## src/rtl/aesl_axis_deadlock_detector.sv

```systemverilog
// rtl/aesl_axis_deadlock_detector.sv - dataflow-region deadlock detector over N AXIS channels and M instances
// Latches a per-channel {full,empty} stall snapshot once the suspect condition persists THRESH cycles.
module aesl_axis_deadlock_detector #(
    parameter int NUM_AXIS = 2,
    parameter int NUM_INST = 2,
    parameter int THRESH   = 1,
    parameter int CNT_W    = 16
) (
    input  logic                  clock,
    input  logic                  reset,
    input  logic                  enable,
    input  logic                  clear,
    input  logic [NUM_AXIS-1:0]   axis_empty_sigs,
    input  logic [NUM_AXIS-1:0]   axis_full_sigs,
    input  logic [NUM_INST-1:0]   inst_idle_sigs,
    input  logic [NUM_INST-1:0]   inst_block_sigs,
    output logic                  block,
    output logic [2*NUM_AXIS-1:0] axis_block_info,
    output logic [CNT_W-1:0]      suspect_cnt,
    output logic [CNT_W-1:0]      deadlock_events
);

    // The suspect counter must be able to hold THRESH-1 and the parameters must be positive.
    if (NUM_AXIS < 1 || NUM_INST < 1 || THRESH < 1 || CNT_W < 1 || (THRESH >> CNT_W) != 0) begin : g_param_check
        $error("aesl_axis_deadlock_detector: illegal parameter combination");
    end

    localparam logic [CNT_W-1:0] LAST_CNT = CNT_W'(THRESH - 1);
    localparam logic [CNT_W-1:0] EV_MAX   = {CNT_W{1'b1}};

    typedef enum logic [1:0] {
        WATCH    = 2'd0,
        SUSPECT  = 2'd1,
        DEADLOCK = 2'd2
    } state_t;

    state_t                state_q, state_d;
    logic [CNT_W-1:0]      cnt_q, cnt_d;
    logic [CNT_W-1:0]      events_q, events_d;
    logic [2*NUM_AXIS-1:0] info_q, info_d;
    logic [2*NUM_AXIS-1:0] snap;
    logic                  cond;
    logic                  enter_dl;

    always_comb begin
        // All-idle is normal completion, so at least one instance must be genuinely blocked.
        cond = enable
             & (|(axis_empty_sigs | axis_full_sigs))
             & (&(inst_idle_sigs | inst_block_sigs))
             & ~(&inst_idle_sigs);

        snap = '0;
        for (int k = 0; k < NUM_AXIS; k++) begin
            snap[2*k]   = axis_empty_sigs[k];
            snap[2*k+1] = axis_full_sigs[k];
        end
    end

    always_comb begin
        state_d  = state_q;
        cnt_d    = cnt_q;
        info_d   = info_q;
        events_d = events_q;
        enter_dl = 1'b0;

        case (state_q)
            WATCH: begin
                cnt_d = '0;
                if (!clear && cond) begin
                    if (THRESH == 1) begin
                        enter_dl = 1'b1;
                    end else begin
                        state_d = SUSPECT;
                        cnt_d   = CNT_W'(1);
                    end
                end
            end
            SUSPECT: begin
                if (clear || !cond) begin
                    state_d = WATCH;
                    cnt_d   = '0;
                end else if (cnt_q == LAST_CNT) begin
                    enter_dl = 1'b1;
                end else begin
                    cnt_d = cnt_q + CNT_W'(1);
                end
            end
            DEADLOCK: begin
                // Snapshot stays frozen until an explicit clear.
                if (clear) begin
                    state_d = WATCH;
                    cnt_d   = '0;
                    info_d  = '0;
                end
            end
            default: begin
                state_d = WATCH;
                cnt_d   = '0;
                info_d  = '0;
            end
        endcase

        if (enter_dl) begin
            state_d  = DEADLOCK;
            cnt_d    = '0;
            info_d   = snap;
            events_d = (events_q == EV_MAX) ? events_q : events_q + CNT_W'(1);
        end
    end

    always_ff @(posedge clock) begin
        if (reset) begin
            state_q  <= WATCH;
            cnt_q    <= '0;
            info_q   <= '0;
            events_q <= '0;
        end else begin
            state_q  <= state_d;
            cnt_q    <= cnt_d;
            info_q   <= info_d;
            events_q <= events_d;
        end
    end

    assign block           = (state_q == DEADLOCK);
    assign axis_block_info = info_q;
    assign suspect_cnt     = cnt_q;
    assign deadlock_events = events_q;

endmodule

```

## config.mk

```make
export PLATFORM = ihp-sg13g2
export DESIGN_NAME = aesl_axis_deadlock_detector
export DESIGN_NICKNAME = d
export VERILOG_FILES = /design/src/rtl/aesl_axis_deadlock_detector.sv
export SDC_FILE = /design/constraint.sdc
export NUM_CORES = 1
export LEC_CHECK = 0
export BUFFER_PORTS_ARGS = -buffer_cell sg13g2_buf_1
export CAP_MARGIN = 20
export CELL_PAD_IN_SITES_DETAIL_PLACEMENT = 1
export CELL_PAD_IN_SITES_GLOBAL_PLACEMENT = 1
export CORE_AREA = 25 25 100 103
export CTS_CLUSTER_SIZE = 6
export DETAILED_ROUTE_END_ITERATION = 6
export DIE_AREA = 0 0 125 128
export GPL_TIMING_DRIVEN = 0
export PLACE_DENSITY_LB_ADDON = 0.05
export SKIP_LAST_GASP = 1
export SYNTH_ARGS = -nofsm -noshare
export SYNTH_HDL_FRONTEND = slang
export SYNTH_SLANG_ARGS = --single-unit
export TNS_END_PERCENT = 50
```

## constraint.sdc

```tcl
create_clock -name clock -period 1.7 [get_ports clock]
set_input_delay 0.34 -clock clock [delete_from_list [all_inputs] [get_ports clock]]
set_output_delay 0.34 -clock clock [all_outputs]
set_load 0.05 [all_outputs]
```

==> results of run 1 <==
registers in the layout, indices dropped and copies added, names as in the netlist:
name             count
axis_block_info      4
deadlock_events     16
state_q              1
worst paths after layout:
| path | from | to | slack, ps | cells past startpoint |
|---|---|---|---|---|
| max | axis_empty_sigs[0] | deadlock_events[10]$_SDFFE_PP0P_ | 270 | 8 |
| min | reset | deadlock_events[7]$_SDFFE_PP0P_ | 300 | 2 |
| max reg2reg | state_q[1]$_SDFFE_PP0P_ | deadlock_events[10]$_SDFFE_PP0P_ | 300 | 7 |
| min reg2reg | axis_block_info[3]$_SDFFE_PP0P_ | axis_block_info[3]$_SDFFE_PP0P_ | 310 | 2 |
metal layers:
layer   up-vias  wire length (um)  GRT usage
Metal3        9              2400     0.0767
Metal2      462              2540      0.110
Metal4        0                67          0
Metal1      610                 -          -
Metal5        -                 0          0
per-stage QoR:
stage | instances | instance area, um^2
finish | 223 | 2850
global placement | 210 | 2720
global route | 223 | 2850
detailed placement | 215 | 2760
CTS | 223 | 2850
floorplan | 179 | 2500
cells in the mapped netlist, drive strengths merged:
| cell | instances |
|---|---|
| a21oi | 11 |
| nor2 | 16 |
| nor2b | 7 |
| xnor2 | 4 |
| inv | 4 |
| buf | 21 |
| and3 | 3 |
| or2 | 5 |
| mux2 | 7 |
| dfrbpq | 21 |
| nand3b | 1 |
| nor4 | 5 |
| nor3 | 7 |
| o21ai | 1 |
| nand4 | 5 |
| nand2b | 3 |
| tiehi | 1 |
| nand2 | 10 |
| or4 | 1 |
| tielo | 1 |
| nand3 | 10 |
worst max-delay path: cells and delay by family:
family | cells | cell delay, ps
buffers and inverters | 3 | 320
muxes | 1 | 170
and+or+nand+nor | 4 | 680
layout by cell type, fill, tap and decap left out:
cell type / Yosys / final
buf_1: 19 / 55
dfrbpq_1: 21 / 21
tiehi: 1 / 21
tielo: 1 / 16
nor2_1: 14 / 14
a21oi_1: 11 / 11
nand2_1: 10 / 10
nand3_1: 10 / 10
inv_1: 4 / 7
nor2b_1: 7 / 7
mux2_1: 7 / 7
buf_4: 1 / 6
nand4_1: 5 / 5
or2_1: 4 / 4
xnor2_1: 4 / 4
nor3_2: 4 / 4
nor4_2: 3 / 3
nand2b_1: 3 / 3
nor3_1: 3 / 3
and3_1: 3 / 3
nor2_2: 2 / 2
nor4_1: 2 / 2
or4_1: 1 / 1
or2_2: 1 / 1
buf_2: 1 / 1
o21ai_1: 1 / 1
nand3b_1: 1 / 1
power by group:
part / internal (mW) / switching, mW
registers: 0.673 / 0.00297
clock network: 0.114 / 0.118
logic: 0.0219 / 0.0775
cell type report:
cell class | instances | area [um^2] | share of cell area
Sequential cell | 21 | 1030 | 0.361
Multi-Input combinational cell | 96 | 1020 | 0.357
Tie cell | 37 | 269 | 0.0943
Timing Repair Buffer | 36 | 261 | 0.0917
Buffer | 21 | 161 | 0.0567
Clock buffer | 5 | 72.6 | 0.0255
Inverter | 4 | 21.8 | 0.00764
Clock inverter | 3 | 16.3 | 0.00573
cell families after synthesis:
logic type	count (synthesis)	share of synthesized area
other	2	0.00647
AO/OA/AOI/OAI	12	0.0485
buffers and inverters	25	0.0816
flip-flops	21	0.458
XOR/XNOR	4	0.0259
AND/OR/NAND/NOR	73	0.323
multiplexers	7	0.0566
==> reports/qor.yml, run 1 <==
sta:
  drv_fanout: 0
  worst_pin_slew_ps: 272
  tns_ps: 0
  finalCriticalPeriod_ps: 1430
  final_max_slew_viol_count: 0
  rsz0062_at_grt: "no"
  slew_headroom: 0.892
  clock_skew_ps: 5.35
  hold_viol: 0
  final_min_period_over_clock_period: 0.841
  whs_ps: 303
  max_freq_mhz: 699
  setup_slack_ps: 270
  setup_viol: 0
global_routing:
  antenna_found_initial: 0
  gr-usage-all-layers: 0.0456
  grt_max_degree: 9
  grt_pass1_vias: 1206
  grt-ovfl-total: 0
  grt_first_pass_wirelength_mm: 7.86
routing:
  drc_errors: 0
  dr.first_iter.drc_count: 81
  first_pass_iters: 4
  viasPerCell: 4.85
  antenna_left: 0
  wire_per_inst_um: 22.5
  vias: 1081
  wirelength_mm: 5.01
layout:
  post-route-util: 0.506
  n_fill_cell: 422
  fin_nets: 234
  area_growth_pct: 26.9
  n_antenna_cell: 0
  drive_above_1_share: 0.0762
clock_tree:
  htree_levels: 2
  cts_resized: 0
  postCtsSetupBuffers: 0
  cts-root-buf: "buf_4"
  clkLatencyLatePin_ps: 190
  hold_buffers: 0
  clock_sinks: 21
  clockBufferDepth: 2
  cts_tree: "done"
  numCtsBuffers: 5
  clkTransAtPathRegs_ps: 50
pwr:
  p_per_area_mw_per_mm2: 354
  p_leak_nw: 158
  total_power_mw: 1.01
  ir_drop_uv: 2630
placed_design:
  port_buffers: 31
  routabilityCongestion: 0.552
  place_ws_ps: 42.5
  dp_hpwl_mm: 4.27
setup_path:
  criticalPathCategory: "in -> reg"
  cp_cell_sequence: "buf_1 > or4_1 > nand3_1 > or2_2 > buf_4 > buf_1 > nor3_2 > mux2_1"
  slowest_delay_ps: 230
  cp_data_arrival_time_ps: 1510
  cp_max_fo: 8
  cp-start-kind: "input port"
  required_ps: 1780
  cp-end-kind: "register"
  crit_slowest_cell: "nand3_1"
  crit_top_cell: "buf_1"
logic_synthesis:
  ys_types: 27
  netlist_instances: 144
  synth_seq_cells: 21
  synthDominantCellAreaShare: 0.458
  yosys-top-cells-area: "dfrbpq_1 (46%), buf_1 (6.1%), mux2_1 (5.7%)"
  synth_top_area_cell: "dfrbpq_1"
  yosysWarnings: 1
  synth_seq_area_share: 0.458
  syn_area_per_cell_um2: 15.6
  syn_area_mm2: 0.00224
floorplan:
  core_area_mm2: 0.00562
  rows: 20
  fp.dieH_um: 128
  fp.dieW_um: 125
  io_pins: 49
  start_util: 0.399
  taps: 0
  dieArea_mm2: 0.0160
run_status:
  status: "completed"
min_path:
  hp-class: "in -> reg"
run:
  drv_cap: 0
Power figures use the tool's default switching activity.
==> run 2: changes to the inputs <==
- ABC_AREA: unset -> 1
- CORE_AREA: 25 25 100 103 -> 25 25 109 112
- DIE_AREA: 0 0 125 128 -> 0 0 134 137
- clock period: 1.7 -> 1.2 ns (I/O delays scaled with it)
==> reports/qor.yml, run 2 <==
global_routing:
  grt_max_degree: 9
  grt_pass1_vias: 1374
  antenna_found_initial: 0
  grt_first_pass_wirelength_mm: 9.24
  grt-ovfl-total: 0
  gr-usage-all-layers: 0.0460
layout:
  final_cell_mix: "buf_1 (81), tiehi (21), nand3_1 (18), nor2_2 (17), dfrbpq_1 (17)"
  seq_area_mm2: 0.00104
  n_antenna_cell: 0
  drive_above_1_share: 0.206
  n_fill_cell: 532
  final_common_cell: "buf_1"
  fin_nets: 283
  area_growth_pct: 41.6
  multiInputGateArea_mm2: 0.00109
  largest_reg_flops: 16
routing:
  drc_errors: 0
  vias: 1258
  dr.first_iter.drc_count: 43
  antenna_left: 0
  wirelength_mm: 6.04
  wire_per_inst_um: 22.2
  first_pass_iters: 4
  viasPerCell: 4.63
setup_path:
  cp_data_arrival_time_ps: 1690
  r2r_setup_slack_ps: -410
  cp-start-kind: "register"
  r2r_end: "deadlock_events[8]$_SDFFE_PP0P_"
  reg2reg_depth: 16
  cp_max_fo: 2
  worstReg2RegStart: "deadlock_events[2]$_SDFFE_PP0P_"
  required_ps: 1280
  criticalPathCategory: "reg -> reg"
  cp-end-kind: "register"
pwr:
  p_per_area_mw_per_mm2: 462
  p_leak_nw: 208
  ir_drop_uv: 3150
sta:
  clock_skew_ps: 4.73
  tns_ps: -5720
  max_freq_mhz: 621
  finalCriticalPeriod_ps: 1610
  setup_slack_ps: -411
  slew_headroom: 0.876
  final_min_period_over_clock_period: 1.34
  setup_viol: 21
  final_max_slew_viol_count: 0
  drv_fanout: 0
  hold_viol: 0
  whs_ps: 254
  rsz0062_at_grt: "yes"
  worst_pin_slew_ps: 311
logic_synthesis:
  yosys-top-cells-area: "dfrbpq_1 (43%), nor2_2 (7.3%), nand3_1 (6.9%)"
  yosysWarnings: 1
  synth_common_cells: "dfrbpq_1 (21), buf_1 (19), nand3_1 (18)"
  syn_area_per_cell_um2: 14.8
  synth_most_common_cell: "dfrbpq_1"
  synthDominantCellAreaShare: 0.432
  synth_seq_area_share: 0.432
  synth_seq_cells: 21
  synth_top_area_cell: "dfrbpq_1"
  syn_area_mm2: 0.00238
  netlist_instances: 161
  ys.flop_type: "dfrbpq_1"
  ys_types: 26
min_path:
  min_to: "axis_block_info[3]$_SDFFE_PP0P_"
  hold_path_depth: 3
  hp-class: "in -> reg"
  hold_start: "axis_full_sigs[1]"
run_status:
  status: "finished, violations left"
  violations: "negative setup slack"
placed_design:
  port_buffers: 32
  dp_hpwl_mm: 4.63
  place_ws_ps: -955
  routabilityCongestion: 0.548
clock_tree:
  clockBufferDepth: 2
  cts_tree: "done"
  clkTransAtPathRegs_ps: 50
  clkLatencyLatePin_ps: 200
  clock_sinks: 21
  cts-root-buf: "buf_4"
  htree_levels: 2
  numCtsBuffers: 5
floorplan:
  core_area_mm2: 0.00695
  fp.dieW_um: 134
  taps: 0
  dieArea_mm2: 0.0184
  fp.dieH_um: 137
  rows: 22
  io_pins: 49
  start_util: 0.343
run:
  drv_cap: 0
run 2: final cells by class:
class,instances,area share
timing repair buffer,68,0.186
buffer,22,0.0549
multi-input combinational,105,0.324
sequential,21,0.307
clock inverter,3,0.00484
tie,37,0.0796
clock buffer,5,0.0215
inverter,11,0.0221
run 2: cell families (layout without fill, tap and decap cells):
family,after synthesis,after routing,share of synthesized area
AOI/OAI and AO/OA,15,15,0.0700
xor gates and xnor gates,11,11,0.0670
buffers and inverters,33,109,0.109
DFF,21,21,0.432
other,2,37,0.00609
and+or+nand+nor,79,79,0.316
run 2: repair_timing:
action                     in CTS  in global routing
setup endpoints to repair      21                 21
pin swaps                       9                 10
gates resized for setup        12                  5
hold buffers                    0                  0
setup buffers                  37                  5
run 2: power by group:
group	switching (mW)	total (mW)	internal (mW)
Sequential	0.0114	0.985	0.974
Clock	0.179	0.341	0.161
Combinational	0.166	0.232	0.0655
run 2: worst max-delay path: stages (launching register included):
cell      delay (ps)
dfrbpq_2         190
inv_1             50
nor3_2           110
nand4_1          170
buf_1            110
buf_1             60
buf_1             70
buf_1             80
buf_1             70
buf_1             70
buf_1             80
buf_1             80
o21ai_1          100
nand2b_1          90
nand3_1           70
nand2_2           60
nor2_2            50
run 2: layer usage:
layer / up-vias / part of all wire / routed length, um / GRT usage
Metal4: 0 / 0.011 / 67 / 0
Metal3: 16 / 0.41 / 2470 / 0.0688
Metal5: - / 0 / 0 / 0
Metal1: 705 / - / - / -
Metal2: 537 / 0.58 / 3500 / 0.120
run 2: worst max path at each step:
stage | startpoint | endpoint | slack (ps)
final | deadlock_events[2]$_SDFFE_PP0P_ | deadlock_events[8]$_SDFFE_PP0P_ | -410
after global routing | deadlock_events[1]$_SDFFE_PP0P_ | deadlock_events[8]$_SDFFE_PP0P_ | -560
after CTS | deadlock_events[0]$_SDFFE_PP0P_ | deadlock_events[11]$_SDFFE_PP0P_ | -470
after detailed placement | deadlock_events[0]$_SDFFE_PP0P_ | deadlock_events[1]$_SDFFE_PP0P_ | -960
after global placement | deadlock_events[0]$_SDFFE_PP0P_ | deadlock_events[1]$_SDFFE_PP0P_ | -660
after floorplan | deadlock_events[1]$_SDFFE_PP0P_ | deadlock_events[9]$_SDFFE_PP0P_ | -510
run 2: per-stage QoR:
stage	power, mW	cell area, um^2	std cells	util
finish	1.56	3370	272	0.486
global route	1.63	3370	272	0.486
CTS	1.57	3340	273	0.481
detailed placement	1.21	2920	234	0.420
global placement	1.20	2880	228	0.414
floorplan	1.17	2640	196	-
==> run 3: changes to the inputs <==
- CORE_AREA: 25 25 109 112 -> 25 25 102 105
- DIE_AREA: 0 0 134 137 -> 0 0 127 130
- GPL_TIMING_DRIVEN: 0 -> 1
- clock period: 1.2 -> 2 ns (I/O delays scaled with it)
==> reports/qor.yml, run 3 (synthesis gave the netlist of run 2 again) <==
run_status:
  status: "completed"
layout:
  final_cell_mix: "buf_1 (45), dfrbpq_1 (21), tiehi (21), nand3_1 (18)"
  drive_above_1_share: 0.183
  fin_nets: 241
  seq_area_mm2: 0.00103
  post-route-util: 0.503
  largest_reg_flops: 16
  n_antenna_cell: 0
  area_growth_pct: 21.7
  multiInputGateArea_mm2: 0.00108
  n_fill_cell: 434
  final_common_cell: "buf_1"
global_routing:
  grt_first_pass_wirelength_mm: 8.04
  grt_pass1_vias: 1208
  gr-usage-all-layers: 0.0434
  grt-ovfl-total: 0
  grt_max_degree: 9
  antenna_found_initial: 0
routing:
  wire_per_inst_um: 22.8
  drc_errors: 0
  vias: 1112
  viasPerCell: 4.83
  first_pass_iters: 4
  wirelength_mm: 5.25
  antenna_left: 0
  dr.first_iter.drc_count: 31
floorplan:
  core_area_mm2: 0.00577
  taps: 0
  dieArea_mm2: 0.0165
  rows: 20
  fp.dieH_um: 130
  io_pins: 49
  fp.dieW_um: 127
  start_util: 0.413
placed_design:
  dp_hpwl_mm: 4.29
  port_buffers: 32
  routabilityCongestion: 0.519
  place_ws_ps: 93.8
clock_tree:
  htree_levels: 2
  hold_buffers: 0
  cts-root-buf: "buf_4"
  clockBufferDepth: 2
  clkTransAtPathRegs_ps: 50
  clock_sinks: 21
  cts_tree: "done"
  clkLatencyLatePin_ps: 190
  numCtsBuffers: 5
sta:
  worst_pin_slew_ps: 309
  max_freq_mhz: 538
  tns_ps: 0
  setup_viol: 0
  finalCriticalPeriod_ps: 1860
  final_max_slew_viol_count: 0
  drv_fanout: 0
  whs_ps: 321
  setup_slack_ps: 140
  slew_headroom: 0.877
  clock_skew_ps: 4.95
  hold_viol: 0
  final_min_period_over_clock_period: 0.930
setup_path:
  crit_top_cell: "nor3_2"
  r2r_setup_slack_ps: 140
  cp_data_arrival_time_ps: 1940
  criticalPathCategory: "reg -> reg"
  slowest_delay_ps: 270
  crit_slowest_cell: "dfrbpq_1"
  cp_max_fo: 8
  required_ps: 2080
  reg2reg_depth: 13
  cp_cell_sequence: "nand2_2 > nor3_2 > nand4_1 > buf_2 > nor3_2 > nand4_1 > nor3_2 > nand3_1 > nand2_2 > inv_8 > buf_4 > nor2_2 > nor2_2"
  cp-end-kind: "register"
  cp-start-kind: "register"
  r2r_end: "deadlock_events[7]$_SDFFE_PP0P_"
  worstReg2RegStart: "deadlock_events[0]$_SDFFE_PP0P_"
min_path:
  hp-class: "reg -> reg"
  min_to: "axis_block_info[0]$_SDFFE_PP0P_"
  hold_start: "axis_block_info[0]$_SDFFE_PP0P_"
  hold_path_depth: 2
pwr:
  p_leak_nw: 165
  total_power_uw: 908
  ir_drop_uv: 2520
  p_per_area_mw_per_mm2: 313
run:
  drv_cap: 0
-- run 3: worst max-delay path: cells and delay by family (launching register included) --
family                 cells  cell delay, ps
DFF                        1             270
buffers and inverters      3             270
and+or+nand+nor           10            1220
-- run 3: metal layers --
metal | part of all wire | GRT usage | wire [um]
Metal2 | 0.53 | 0.103 | 2780
Metal3 | 0.47 | 0.0729 | 2450
Metal4 | 0.0030 | 0 | 16
Metal5 | 0 | 0 | 0
-- run 3: how the worst max path moves through the flow --
stage	start	to	slack (ps)	cells after the start
after floorplan	deadlock_events[0]$_SDFFE_PP0P_	deadlock_events[0]$_SDFFE_PP0P_	180	12
after global placement	deadlock_events[0]$_SDFFE_PP0P_	deadlock_events[4]$_SDFFE_PP0P_	240	11
after detailed placement	deadlock_events[0]$_SDFFE_PP0P_	deadlock_events[7]$_SDFFE_PP0P_	90	12
after CTS	deadlock_events[0]$_SDFFE_PP0P_	deadlock_events[7]$_SDFFE_PP0P_	70	12
after global routing	deadlock_events[0]$_SDFFE_PP0P_	deadlock_events[6]$_SDFFE_PP0P_	-30	13
final	deadlock_events[0]$_SDFFE_PP0P_	deadlock_events[7]$_SDFFE_PP0P_	140	13
-- run 3: what timing repair did --
| item | in CTS | in global routing |
|---|---|---|
| setup buffers | 0 | 7 |
| setup endpoints to repair | 0 | 14 |
| gates resized for setup | 0 | 1 |
| hold endpoints to repair | 0 | 0 |
-- run 3: final cells by class --
cell class,instances,share of cell area
Clock buffer,5,0.0250
Clock inverter,3,0.00563
Inverter,11,0.0257
Multi-Input combinational cell,105,0.372
Sequential cell,21,0.355
Tie cell,37,0.0926
Timing Repair Buffer,48,0.124
-- run 3: through the flow --
stage,cells,instance area [um^2]
detailed placement,215,2760
CTS,223,2840
global placement,215,2760
global route,230,2900
finish,230,2900
floorplan,196,2640
-- run 3: power by group --
part | switching, mW | total [mW] | internal (mW)
sequential | 0.00924 | 0.593 | 0.583
combinational | 0.0934 | 0.121 | 0.0273
clock | 0.0979 | 0.195 | 0.0966
